===== config.mk =====
export PLATFORM = ihp-sg13g2
export DESIGN_NAME = wb_stage_ctrl
export DESIGN_NICKNAME = d
export VERILOG_FILES = /design/src/rtl/rv32_wb_pkg.sv /design/src/rtl/load_align_ext.sv /design/src/rtl/wb_stage_ctrl.sv
export SDC_FILE = /design/constraint.sdc
export NUM_CORES = 1
export LEC_CHECK = 0
export BUFFER_PORTS_ARGS = -buffer_cell sg13g2_buf_2
export CAP_MARGIN = 20
export CORE_UTILIZATION = 25
export DETAILED_ROUTE_END_ITERATION = 12
export GPL_ROUTABILITY_DRIVEN = 0
export PLACE_DENSITY = 0.53
export SLEW_MARGIN = 25
export SYNTH_ARGS = -nofsm -noshare
export SYNTH_HDL_FRONTEND = slang
export SYNTH_HIERARCHICAL = 1
export SYNTH_SLANG_ARGS = --single-unit

===== constraint.sdc =====
create_clock -name clk -period 1.3 [get_ports clk]
set_input_delay 0.13 -clock clk [delete_from_list [all_inputs] [get_ports clk]]
set_output_delay 0.13 -clock clk [all_outputs]
set_load 0.005 [all_outputs]

===== src/rtl/rv32_wb_pkg.sv =====
// rtl/rv32_wb_pkg.sv - shared types and load constants for the RV32I writeback stage
package rv32_wb_pkg;

  typedef enum logic [1:0] {
    WB_ALU = 2'd0,
    WB_MEM = 2'd1,
    WB_PC4 = 2'd2,
    WB_IMM = 2'd3
  } wb_sel_e;

  typedef enum logic [1:0] {
    ST_IDLE     = 2'd0,
    ST_WAIT_MEM = 2'd1,
    ST_WRITE    = 2'd2
  } wb_state_e;

  localparam logic [2:0] F3_LB  = 3'b000;
  localparam logic [2:0] F3_LH  = 3'b001;
  localparam logic [2:0] F3_LW  = 3'b010;
  localparam logic [2:0] F3_LBU = 3'b100;
  localparam logic [2:0] F3_LHU = 3'b101;

endpackage


===== src/rtl/load_align_ext.sv =====
// rtl/load_align_ext.sv - extracts, aligns and extends load data; flags misaligned accesses
module load_align_ext
  import rv32_wb_pkg::*;
#(
  parameter int XLEN = 32
) (
  input  logic [XLEN-1:0] rdata,
  input  logic [2:0]      funct3,
  input  logic [1:0]      addr_lo,
  output logic [XLEN-1:0] data,
  output logic            misalign
);

  logic [7:0]  byte_v;
  logic [15:0] half_v;

  assign byte_v = rdata[{addr_lo, 3'b000} +: 8];
  assign half_v = rdata[{addr_lo[1], 4'b0000} +: 16];

  // Unknown funct3 values fall through to the word path.
  always_comb begin
    data     = rdata;
    misalign = 1'b0;
    case (funct3)
      F3_LB:  data = {{(XLEN-8){byte_v[7]}}, byte_v};
      F3_LBU: data = {{(XLEN-8){1'b0}}, byte_v};
      F3_LH: begin
        data     = {{(XLEN-16){half_v[15]}}, half_v};
        misalign = addr_lo[0];
      end
      F3_LHU: begin
        data     = {{(XLEN-16){1'b0}}, half_v};
        misalign = addr_lo[0];
      end
      F3_LW: begin
        data     = rdata;
        misalign = (addr_lo != 2'b00);
      end
      default: begin
        data     = rdata;
        misalign = (addr_lo != 2'b00);
      end
    endcase
  end

endmodule


===== src/rtl/wb_stage_ctrl.sv =====
// rtl/wb_stage_ctrl.sv - registered writeback stage with variable-latency load wait
// Optional forwarding outputs enabled by defining WB_BYPASS_EN.
module wb_stage_ctrl
  import rv32_wb_pkg::*;
#(
  parameter int XLEN        = 32,
  parameter int REGADDR_W   = 5,
  parameter int MEM_TIMEOUT = 15
) (
  input  logic                 clk,
  input  logic                 rst,
  input  logic                 in_valid,
  output logic                 in_ready,
  input  logic [1:0]           wb_sel,
  input  logic                 rd_we,
  input  logic [REGADDR_W-1:0] rd_addr,
  input  logic [2:0]           funct3,
  input  logic [1:0]           addr_lo,
  input  logic [XLEN-1:0]      alu_result,
  input  logic [XLEN-1:0]      pc,
  input  logic [XLEN-1:0]      imm,
  input  logic                 dmem_rvalid,
  input  logic [XLEN-1:0]      dmem_rdata,
  output logic                 rf_we,
  output logic [REGADDR_W-1:0] rf_waddr,
  output logic [XLEN-1:0]      rf_wdata,
  output logic                 err,
  output logic                 byp_valid,
  output logic [REGADDR_W-1:0] byp_addr,
  output logic [XLEN-1:0]      byp_data
);

  localparam int CNT_W = (MEM_TIMEOUT < 16) ? 4 : $clog2(MEM_TIMEOUT + 1);

  wb_state_e state, state_nxt;

  logic                 accept, is_load, timeout;
  logic                 ld_we;
  logic [REGADDR_W-1:0] ld_addr;
  logic [2:0]           ld_f3;
  logic [1:0]           ld_lo;
  logic [CNT_W-1:0]     cnt;
  logic [XLEN-1:0]      ld_data, wb_result;
  logic                 ld_misalign;

  load_align_ext #(.XLEN(XLEN)) u_align (
    .rdata    (dmem_rdata),
    .funct3   (ld_f3),
    .addr_lo  (ld_lo),
    .data     (ld_data),
    .misalign (ld_misalign)
  );

  assign accept  = in_valid & in_ready;
  assign is_load = (wb_sel_e'(wb_sel) == WB_MEM);
  assign timeout = (state == ST_WAIT_MEM) && !dmem_rvalid && (cnt == CNT_W'(MEM_TIMEOUT - 1));

  always_comb begin
    case (wb_sel_e'(wb_sel))
      WB_PC4:  wb_result = pc + XLEN'(4);
      WB_IMM:  wb_result = imm;
      default: wb_result = alu_result;
    endcase
  end

  always_ff @(posedge clk) begin
    if (rst) state <= ST_IDLE;
    else     state <= state_nxt;
  end

  always_comb begin
    state_nxt = state;
    case (state)
      ST_WAIT_MEM: begin
        if (dmem_rvalid)  state_nxt = ld_misalign ? ST_IDLE : ST_WRITE;
        else if (timeout) state_nxt = ST_IDLE;
      end
      default: begin
        if (accept) state_nxt = is_load ? ST_WAIT_MEM : ST_WRITE;
        else        state_nxt = ST_IDLE;
      end
    endcase
  end

  always_comb begin
    in_ready = (state != ST_WAIT_MEM);
  end

  // Datapath registers: write port, captured load context, timeout counter, sticky error.
  always_ff @(posedge clk) begin
    if (rst) begin
      rf_we    <= 1'b0;
      rf_waddr <= '0;
      rf_wdata <= '0;
      err      <= 1'b0;
      cnt      <= '0;
      ld_we    <= 1'b0;
      ld_addr  <= '0;
      ld_f3    <= '0;
      ld_lo    <= '0;
    end else begin
      rf_we <= 1'b0;
      if (state == ST_WAIT_MEM) begin
        if (dmem_rvalid) begin
          if (ld_misalign) begin
            err <= 1'b1;
          end else if (ld_we && (ld_addr != '0)) begin
            rf_we    <= 1'b1;
            rf_waddr <= ld_addr;
            rf_wdata <= ld_data;
          end
        end else if (timeout) begin
          err <= 1'b1;
        end else begin
          cnt <= cnt + 1'b1;
        end
      end else begin
        if (dmem_rvalid) err <= 1'b1;
        if (accept) begin
          if (is_load) begin
            ld_we   <= rd_we;
            ld_addr <= rd_addr;
            ld_f3   <= funct3;
            ld_lo   <= addr_lo;
            cnt     <= '0;
          end else if (rd_we && (rd_addr != '0)) begin
            rf_we    <= 1'b1;
            rf_waddr <= rd_addr;
            rf_wdata <= wb_result;
          end
        end
      end
    end
  end

`ifdef WB_BYPASS_EN
  logic byp_early;
  assign byp_early = (state == ST_WAIT_MEM) && dmem_rvalid && !ld_misalign &&
                     ld_we && (ld_addr != '0);
  assign byp_valid = byp_early | rf_we;
  assign byp_addr  = byp_early ? ld_addr : rf_waddr;
  assign byp_data  = byp_early ? ld_data : rf_wdata;
`else
  assign byp_valid = 1'b0;
  assign byp_addr  = '0;
  assign byp_data  = '0;
`endif

endmodule


==> results.rst, run 1 <==
.. list-table::
   :header-rows: 1

   * - Metric
     - Value
   * - Worst vdd ir
     - 14.4 mV
   * - Maximum clock insertion buffer count
     - 2
   * - Post-detailed-placement half-perimeter wirelength
     - 26300 um
   * - TritonCTS clock tree
     - built
   * - Area growth, synth to finish
     - 39.0%
   * - Total gr overflow
     - 0
   * - Row cnt
     - 49
   * - Die H
     - 222 um
   * - Antenna diode count
     - 0
   * - Maximum number of pins on one net before global-route repair
     - 9
   * - Final Max Slew Viols
     - 0
   * - Setup TNS after final layout
     - -0.0895 ns
   * - Internal cell power
     - 3.39 mW
   * - Number of iterations in the first detailed-routing pass
     - 5
   * - Class of the most critical hold timing path
     - in -> reg
   * - Vias in the first global route
     - 5872
   * - DRC violations left
     - 0
   * - Area used by multi-input combinational logic
     - 5150 um^2
   * - Global-route total usage across every layer
     - 7.95%
   * - Buffer cell driving the clock tree root
     - sg13g2_buf_8
   * - # port buffers
     - 184
   * - #FFs+latches synth
     - 56
   * - Max Clock Skew
     - 0.00444 ns
   * - Final antenna-violating net count
     - 0
   * - Cts-stage hold buffer count
     - 0
   * - Run status
     - finished, violations left
   * - Signal arrival time at the worst endpoint
     - 1.37 ns
   * - Ports
     - 223
   * - Wire length of the first global-routing pass
     - 43000 um
   * - 1st-iter DRT viols
     - 311
   * - RSZ-0062 raised after global routing
     - true
   * - Part of the total power dissipated in combinational logic
     - 21.9%
   * - Max-cap violations
     - 0
   * - Fraction of power spent switching nets
     - 22.4%
   * - CTS H-Tree Depth
     - 3
   * - Worst reg2reg setup slack
     - -0.02 ns
   * - Critical-path maximum fanout
     - 7
   * - Total clock sinks
     - 56
   * - Capturing element type of the critical path
     - register
   * - Vias per cell
     - 5.52
   * - Die X-Extent
     - 222 um
   * - Maximum clock frequency
     - 0.757 GHz
   * - Clock buffers created by TritonCTS
     - 9
   * - Layout cell share with drive strength beyond 1
     - 28.1%
   * - Total length of routed wires
     - 30500 um
   * - Max-fanout violation count
     - 0
   * - Tmin final
     - 1.32 ns
   * - Netlist area before placement
     - 8740 um^2
   * - Lkg Pwr
     - 1430 nW
   * - Nets@finish
     - 1177
   * - Clock edge transition at the registers on the reported setup and hold paths
     - 0.03 ns
   * - Switching power
     - 0.982 mW
   * - Core Region
     - 34500 um^2
   * - Via count
     - 5690
   * - Post-DP Area
     - 11500 um^2
   * - Reg-to-Reg Start
     - ld_lo[1]
   * - Die area
     - 49300 um^2
   * - Measured slew at the worst slew-check pin
     - 0.242 ns
   * - Worst setup path start
     - ld_lo[1]
   * - Clk pwr share
     - 21.9%
   * - Failing checks
     - negative setup slack
   * - Area used by sequential logic in the layout
     - 2750 um^2
   * - Share of synthesized area occupied by flip-flops and latches
     - 31.4%
   * - Kind of start point of the critical path
     - register
   * - Post-route total power
     - 4.38 mW
   * - Required time worst endpoint
     - 1.35 ns
   * - Final Instance Area
     - 12100 um^2
   * - Commonest cells after routing, fill and taps aside
     - sg13g2_buf_2 (215), sg13g2_buf_1 (97), sg13g2_nand2_1 (71)
   * - Final number of setup-violating endpoints
     - 7
   * - Share of total power in sequential cells
     - 56.2%
   * - Count of mapped cells out of synthesis
     - 685
   * - Normalized max-slew margin
     - 90.3%
   * - Later-pin clock latency in the skew report
     - 0.18 ns
   * - Yosys synthesis warning count
     - 4
   * - Number of hold-slack violations in the final timing report
     - 0
   * - Num tapcells
     - 0
   * - Antenna violations before repair
     - 0
   * - Starting utilization of the core area
     - 25.3%
   * - P per Cell Area
     - 361 nW/um^2
   * - Routed wire length per instance
     - 29.6 um
   * - Number of distinct library cells after synthesis
     - 36
   * - Setup slack of the critical path after layout
     - -0.0210 ns
   * - Category of the critical setup timing path
     - reg -> reg
   * - Startpoint of the tightest hold check path
     - funct3[1]
   * - Most common cell after layout, fill and taps aside
     - sg13g2_buf_2
   * - Mean cell area of the mapped netlist
     - 12.8 um^2
   * - Filler Cell Count
     - 2403
   * - Final cycle utilization of the critical path
     - 102%
routing by layer:
| layer | wire length, um | share of wire, % | GRT usage (%) |
|---|---|---|---|
| Metal2 | 16200 | 53 | 19.5 |
| Metal3 | 13400 | 44 | 12.8 |
| Metal4 | 855 | 2.8 | 0.107 |
| Metal5 | 0 | 0 | 0 |
critical path: stages, from the launching register on:
cell             delay [ns]
sg13g2_dfrbpq_2        0.22
sg13g2_buf_4           0.12
sg13g2_nor2b_2         0.14
sg13g2_nor2b_2         0.22
sg13g2_a22oi_1         0.15
sg13g2_nand2_1         0.08
sg13g2_a21oi_1         0.07
sg13g2_a21o_1          0.12
sg13g2_a21oi_1         0.07
final cells by class:
cell class | instances | area share [%]
Multi-Input combinational cell | 496 | 42.4
Timing Repair Buffer | 335 | 25.8
Clock buffer | 9 | 1.75
Sequential cell | 56 | 22.6
Inverter | 40 | 1.81
Tie cell | 94 | 5.62
path summary, 6_finish.rpt:
| path | to | cells past startpoint |
|---|---|---|
| setup / recovery | rf_wdata[4] | 8 |
| hold / removal | ld_f3[1] | 3 |
| setup reg to reg | rf_wdata[4] | 8 |
| hold reg to reg | rf_wdata[11] | 2 |
through the flow:
| stage | utilization (%) | hold slack (ns) | instances | setup slack (ns) |
|---|---|---|---|---|
| detailed placement | 33.3 | 0.289 | 1005 | -0.0711 |
| CTS | 34.2 | 0.102 | 1020 | -0.0264 |
| finish | 35.2 | 0.124 | 1030 | -0.0210 |
| global placement | 33.3 | 0.284 | 1005 | -0.0756 |
| floorplan | - | 0.236 | 777 | 0.00335 |
| global route | 35.2 | 0.0998 | 1030 | -0.109 |
power groups by stage:
stage | registers (mW) | logic [mW] | clock network [mW]
CTS | 2.46 | 0.901 | 0.988
detailed placement | 2.48 | 0.890 | 0
global placement | 2.48 | 0.888 | 0
floorplan | 2.48 | 0.457 | 0
finish | 2.46 | 0.957 | 0.959
global route | 2.47 | 1.06 | 1.05
registers in the layout, indices dropped and copies added, names as in the netlist:
name	cells
rf_wdata	32
ld_addr	5
rf_waddr	5
cnt	4
ld_f3	3
ld_lo	2
state	2
err	1
ld_we	1
rf_we	1
what timing repair did:
item / CTS / global route
endpoints found under the hold margin: 0 / 0
setup endpoints to repair: 26 / 30
pin swaps: 5 / 24
setup buffers: 6 / 11
resized for setup: 12 / 38
synthesized netlist by cell type, drive strengths merged:
library cell,n,area (um^2)
buf,91,795
nand2,73,530
nor2,64,464
dfrbpq,56,2740
a21oi,53,481
inv,40,220
o21ai,39,354
a22oi,34,369
nor3,32,305
a21o,27,343
nand3,24,218
nor2b,18,171
a221oi,16,232
nand2b,16,145
mux2,15,272
nand4,13,142
xor2,13,189
nor4,11,142
xnor2,11,160
and3,9,114
nand3b,8,102
and2,6,54.4
and4,4,58.1
or3,4,50.8
or2,3,27.2
or4,3,43.5
tiehi,1,7.26
tielo,1,7.26
logic make-up after synthesis:
group	after synthesis	share of synthesized area [%]
XOR/XNOR	24	3.99
buffers and inverters	131	11.6
other	2	0.166
AND/OR/NAND/NOR	288	29.4
multiplexers	15	3.12
flip-flops	56	31.4
AO/OA/AOI/OAI	169	20.4
(Power assumes the default switching activity.)
==> inputs of run 2 (changes only) <==
- BUFFER_PORTS_ARGS: -buffer_cell sg13g2_buf_2 -> -buffer_cell sg13g2_buf_1
==> run 2 against run 1 <==
  * The run still ends with negative setup slack unresolved
  * Clock power is 1% higher
  * Register-to-register slack hardly changed
  * Global-route usage hardly changed
  * Largest cell class unchanged
  * Largest power group unchanged
  * Highest routed layer is now Metal5
==> results.rst, run 2 (synthesized netlist as in run 1, its figures left out) <==
.. list-table::
   :header-rows: 1

   * - Metric
     - Value
   * - Number of hold-slack violations in the final timing report
     - 0
   * - Final cycle utilization of the critical path
     - 101%
   * - Leading registers by flop count
     - rf_wdata (32), ld_addr (5), rf_waddr (5)
   * - Total length of routed wires
     - 29900 um
   * - Die X-Extent
     - 222 um
   * - Routed wire length per instance
     - 28.7 um
   * - Part of the total power dissipated in combinational logic
     - 20.8%
   * - Ports
     - 223
   * - Required time worst endpoint
     - 1.36 ns
   * - Maximum number of pins on one net before global-route repair
     - 9
   * - Total clock sinks
     - 56
   * - Measured slew at the worst slew-check pin
     - 0.281 ns
   * - Failing checks
     - negative setup slack
   * - Number of iterations in the first detailed-routing pass
     - 5
   * - DRC violations left
     - 0
   * - Buffer cell driving the clock tree root
     - sg13g2_buf_8
   * - Internal cell power
     - 3.34 mW
   * - Normalized max-slew margin
     - 88.8%
   * - Clock buffers created by TritonCTS
     - 9
   * - Filler Cell Count
     - 2398
   * - Num tapcells
     - 0
   * - # port buffers
     - 184
   * - Switching power
     - 0.992 mW
   * - Later-pin clock latency in the skew report
     - 0.19 ns
   * - Max-cap violations
     - 0
   * - Lkg Pwr
     - 1440 nW
   * - Share of total power in sequential cells
     - 56.8%
   * - Vias per cell
     - 5.53
   * - Row cnt
     - 49
   * - Number of standard cells in the layout, taps in and fillers out
     - 1042
   * - Critical-path maximum fanout
     - 7
   * - Most common cell after layout, fill and taps aside
     - sg13g2_buf_1
   * - 1st-iter DRT viols
     - 303
   * - Maximum clock frequency
     - 0.760 GHz
   * - Category of the critical setup timing path
     - reg -> reg
   * - Antenna violations before repair
     - 0
   * - Core Region
     - 34500 um^2
   * - TritonCTS clock tree
     - built
   * - Cells after DPL
     - 1021
   * - Top register by number of flip-flops
     - rf_wdata
   * - Post-DP Area
     - 11400 um^2
   * - Run status
     - finished, violations left
   * - Vias in the first global route
     - 5942
   * - Die H
     - 222 um
   * - Setup TNS after final layout
     - -0.0155 ns
   * - Fraction of power spent switching nets
     - 22.9%
   * - Final antenna-violating net count
     - 0
   * - Tmin final
     - 1.32 ns
   * - Starting utilization of the core area
     - 25.3%
   * - Wire length of the first global-routing pass
     - 43000 um
   * - Kind of start point of the critical path
     - register
   * - Nets@finish
     - 1189
   * - Via count
     - 5758
   * - Antenna diode count
     - 0
   * - Final number of setup-violating endpoints
     - 1
   * - Signal arrival time at the worst endpoint
     - 1.37 ns
   * - Commonest cells after routing, fill and taps aside
     - sg13g2_buf_1 (301), sg13g2_nand2_1 (66), sg13g2_tiehi (56)
   * - Clk pwr share
     - 22.4%
   * - Maximum clock insertion buffer count
     - 2
   * - Global-route total usage across every layer
     - 7.96%
   * - Final Instance Area
     - 11900 um^2
   * - Area growth, synth to finish
     - 36.1%
   * - Max Clock Skew
     - 0.00674 ns
   * - Max-fanout violation count
     - 0
   * - Clock edge transition at the registers on the reported setup and hold paths
     - 0.04 ns
   * - Class of the most critical hold timing path
     - in -> reg
   * - Layout cell share with drive strength beyond 1
     - 9.88%
   * - RSZ-0062 raised after global routing
     - true
   * - P per Cell Area
     - 365 nW/um^2
   * - Final Max Slew Viols
     - 0
   * - Worst vdd ir
     - 9.07 mV
   * - Setup slack of the critical path after layout
     - -0.0155 ns
   * - Capturing element type of the critical path
     - register
   * - Post-detailed-placement half-perimeter wirelength
     - 26000 um
   * - Flip-flop count of the largest register after layout
     - 32
   * - CTS H-Tree Depth
     - 3
   * - Total gr overflow
     - 0
   * - Die area
     - 49300 um^2
-- run 2: layout make-up --
type                            instances  area (um^2)  area share, %
Inverter                               40          221           1.86
Sequential cell                        56         2750           23.1
Timing Repair Buffer                  347         2900           24.4
Multi-Input combinational cell        496         5130           43.1
Tie cell                               94          682           5.74
Clock buffer                            9          212           1.78
-- run 2: worst paths after layout --
kind                                 from      endpoint  slack (ns)  depth (start not counted)
worst min register to register        err           err        0.29                          2
worst max-delay path             ld_lo[1]  rf_wdata[26]       -0.02                         10
worst min-delay path            funct3[1]      ld_f3[1]        0.12                          3
worst max register to register   ld_lo[1]  rf_wdata[26]       -0.02                         10
-- run 2: metrics by stage --
| stage | hold slack [ns] | power, mW | worst slack (ns) | util (%) |
|---|---|---|---|---|
| floorplan | 0.236 | 2.94 | 0.00335 | - |
| detailed placement | 0.288 | 3.33 | -0.0647 | 32.9 |
| finish | 0.116 | 4.34 | -0.0155 | 34.5 |
| global route | 0.107 | 4.52 | -0.0914 | 34.5 |
| global placement | 0.289 | 3.33 | -0.0880 | 32.9 |
| CTS | 0.104 | 4.32 | -0.0159 | 33.8 |
-- run 2: power by group through the flow --
stage / Clock (mW) / Combinational, mW / Sequential [mW]
2_1_floorplan: 0 / 0.457 / 2.48
3_3_place_gp: 0 / 0.844 / 2.48
3_5_place_dp: 0 / 0.845 / 2.48
4_1_cts: 0.998 / 0.865 / 2.46
5_1_grt: 1.05 / 1.01 / 2.47
6_report: 0.972 / 0.902 / 2.46
-- run 2: what timing repair did --
| item | CTS | global route |
|---|---|---|
| setup endpoints to repair | 16 | 36 |
| setup buffers | 9 | 7 |
| hold buffers | 0 | 0 |
| gates resized for setup | 12 | 42 |
| endpoints found under the hold margin | 0 | 0 |
| pin swaps | 8 | 23 |
-- run 2: worst max-delay path: stages, from the launching register on --
cell and delay (ns):
sg13g2_dfrbpq_2 0.22, sg13g2_mux2_1 0.15, sg13g2_nor2b_1 0.03, sg13g2_or4_1 0.24, sg13g2_buf_8 0.11, sg13g2_buf_8 0.07, sg13g2_o21ai_1 0.05, sg13g2_inv_1 0.07
sg13g2_a21oi_2 0.07, sg13g2_o21ai_1 0.07, sg13g2_a21oi_1 0.09
-- run 2: routing by layer --
layer	track usage [%]	routed length (um)
Metal5	0	17
Metal4	0	844
Metal3	12.6	13300
Metal2	19.9	15800
==> inputs of run 3 (changes only) <==
- PLACE_DENSITY: 0.53 -> 0.58
==> run 3 against run 2 <==
  * The flow still finishes with violations (negative setup slack)
  * Total power down 0.22%
  * Critical path depth unchanged
  * Wire length increased by 0.80%
  * Sequential share of layout area about the same
  * Non-clock buffer count up 11
  * Setup slack improved by 0.0037 ns
  * Maximum frequency rose by 0.28%
  * Core utilization hardly changed
  * Design area is 0.12% higher
  * Flip-flop and latch count unchanged
  * Global-route usage hardly changed
  * Count of clock-buffer cells in the layout did not move
  * Largest power group unchanged
  * Highest routed layer is now Metal4
==> results.rst, run 3 (synthesized netlist as in run 1, its figures left out) <==
.. list-table::
   :header-rows: 1

   * - Metric
     - Value
   * - Setup slack after placement
     - -0.100 ns
   * - Required time worst endpoint
     - 1.36 ns
   * - Area growth, synth to finish
     - 36.3%
   * - Worst vdd ir
     - 8.08 mV
   * - Total clock sinks
     - 56
   * - P per Cell Area
     - 363 nW/um^2
   * - Part of the total power dissipated in combinational logic
     - 21.0%
   * - Starting utilization of the core area
     - 25.3%
   * - Min-Delay Path Depth
     - 3
   * - Number of cells traversed by the worst register-to-register path
     - 10
   * - Vias per cell
     - 5.50
   * - Final antenna-violating net count
     - 0
   * - Antenna diode count
     - 0
   * - Nets@finish
     - 1200
   * - Cell family with most CP delay
     - simple AND/OR/NAND/NOR gates
   * - DRC violations left
     - 0
   * - Total gr overflow
     - 0
   * - Lkg Pwr
     - 1440 nW
   * - RSZ-0062 raised after global routing
     - true
   * - Clock buffers created by TritonCTS
     - 9
   * - Switching power
     - 0.985 mW
   * - Wire length of the first global-routing pass
     - 43100 um
   * - Number of buffer and inverter stages on the critical path
     - 3
   * - Die H
     - 222 um
   * - Sum of Metal4 wire segment lengths after detailed routing
     - 1030 um
   * - # port buffers
     - 184
   * - Internal cell power
     - 3.34 mW
   * - Clock edge transition at the registers on the reported setup and hold paths
     - 0.03 ns
   * - Row cnt
     - 49
   * - Final cycle utilization of the critical path
     - 101%
   * - Kind of start point of the critical path
     - register
   * - Layout cell share with drive strength beyond 1
     - 9.97%
   * - CTS H-Tree Depth
     - 3
   * - Vias in the first global route
     - 5933
   * - Max-fanout violation count
     - 0
   * - Setup slack of the critical path after layout
     - -0.0118 ns
   * - Via count
     - 5792
   * - Routed wire length per instance
     - 28.6 um
   * - Maximum clock frequency
     - 0.762 GHz
   * - Core Region
     - 34500 um^2
   * - Critical path depth in cells
     - 10
   * - Critical-path maximum fanout
     - 7
   * - Top register by number of flip-flops
     - rf_wdata
   * - Fraction of power spent switching nets
     - 22.8%
   * - Total length of routed wires
     - 30200 um
   * - Post-route total power
     - 4.33 mW
   * - Number of iterations in the first detailed-routing pass
     - 4
   * - Failing checks
     - negative setup slack
   * - Most common cell after layout, fill and taps aside
     - sg13g2_buf_1
   * - Final number of setup-violating endpoints
     - 1
   * - Maximum number of pins on one net before global-route repair
     - 9
   * - Filler Cell Count
     - 2399
   * - Ports
     - 223
   * - Tmin final
     - 1.31 ns
   * - Longest individual stage delay on the worst path
     - 0.25 ns
   * - Normalized max-slew margin
     - 91.4%
   * - Maximum clock insertion buffer count
     - 2
   * - Max-cap violations
     - 0
   * - 1st-iter DRT viols
     - 431
   * - Measured slew at the worst slew-check pin
     - 0.217 ns
   * - Category of the critical setup timing path
     - reg -> reg
   * - Cell-by-cell trace of the critical path
     - mux2_1, nor2b_1, or4_1, buf_8, buf_8, o21ai_1, inv_1, a21oi_2, o21ai_1, a21oi_1
   * - Run status
     - finished, violations left
   * - Metal2 layer wirelength in the final routing
     - 15600 um
   * - Final Max Slew Viols
     - 0
   * - Die area
     - 49300 um^2
   * - Max Clock Skew
     - 0.00445 ns
   * - Routed wire length on Metal3
     - 13600 um
   * - Num tapcells
     - 0
   * - Later-pin clock latency in the skew report
     - 0.19 ns
   * - TritonCTS clock tree
     - built
   * - Antenna violations before repair
     - 0
   * - Post-detailed-placement half-perimeter wirelength
     - 26100 um
   * - Worst reg2reg setup slack
     - -0.01 ns
   * - Clk pwr share
     - 22.1%
   * - Critical-path cell with the highest stage delay
     - sg13g2_or4_1
   * - Share of total power in sequential cells
     - 56.9%
   * - Global-route total usage across every layer
     - 7.99%
   * - Die X-Extent
     - 222 um
   * - Buffer cell driving the clock tree root
     - sg13g2_buf_8
   * - Class of the most critical hold timing path
     - in -> reg
   * - Number of hold-slack violations in the final timing report
     - 0
   * - Hold WS
     - 0.112 ns
   * - Commonest cells after routing, fill and taps aside
     - sg13g2_buf_1 (307), sg13g2_nand2_1 (67), sg13g2_nor2_1 (57)
   * - Signal arrival time at the worst endpoint
     - 1.37 ns
   * - Capturing element type of the critical path
     - register
   * - Leading registers by flop count
     - rf_wdata (32), ld_addr (5), rf_waddr (5)
   * - Flip-flop count of the largest register after layout
     - 32
-- run 3: cell count changes in the layout (fill, tap and decap cells not counted), sizes merged --
cell  change
buf      +11
-- run 3: metrics by stage --
step                      instances  setup TNS (ns)  cell area (um^2)  util, %
after global placement         1029          -0.759             11300     32.8
after floorplan                 777               0              9410        -
after global routing           1053           -1.53             11900     34.5
after detailed placement       1029           -1.28             11300     32.8
final                          1053         -0.0118             11900     34.5
after CTS                      1045         -0.0396             11600     33.7
-- run 3: power groups by stage --
stage	Combinational, mW	Sequential (mW)	Clock [mW]
5_1_grt	1.01	2.47	1.05
3_3_place_gp	0.841	2.48	0
6_report	0.909	2.46	0.955
3_5_place_dp	0.847	2.48	0
4_1_cts	0.863	2.46	0.972
2_1_floorplan	0.457	2.48	0
-- run 3: worst paths after layout --
kind / endpoint / start
setup reg to reg: rf_wdata[26] / ld_lo[1]
setup / recovery: rf_wdata[26] / ld_lo[1]
hold / removal: ld_lo[0] / addr_lo[0]
hold reg to reg: rf_wdata[10] / rf_wdata[10]
-- run 3: repair_timing --
action | CTS | global route
setup endpoints to repair | 17 | 40
hold buffers | 0 | 0
endpoints found under the hold margin | 0 | 0
pin swaps | 6 | 27
setup buffers | 7 | 10
gates resized for setup | 9 | 44
-- run 3: final cells by class --
type / count / area, um^2 / share of cell area (%)
Timing Repair Buffer: 358 / 2900 / 24.4
Inverter: 40 / 220 / 1.84
Clock buffer: 9 / 212 / 1.78
Multi-Input combinational cell: 496 / 5140 / 43.2
Sequential cell: 56 / 2750 / 23.1
Tie cell: 94 / 682 / 5.73
-- run 3: worst min-delay path, stage by stage --
cell	delay, ns
sg13g2_buf_1	0.05
sg13g2_nand2_1	0.03
sg13g2_a21oi_1	0.05
-- run 3: metal layers --
metal | GRT usage, % | vias to the layer above | share of wire (%)
Metal1 | - | 3031 | -
Metal2 | 19.7 | 2621 | 52
Metal3 | 12.9 | 140 | 45
Metal4 | 0 | 0 | 3.4
Metal5 | 0 | - | 0
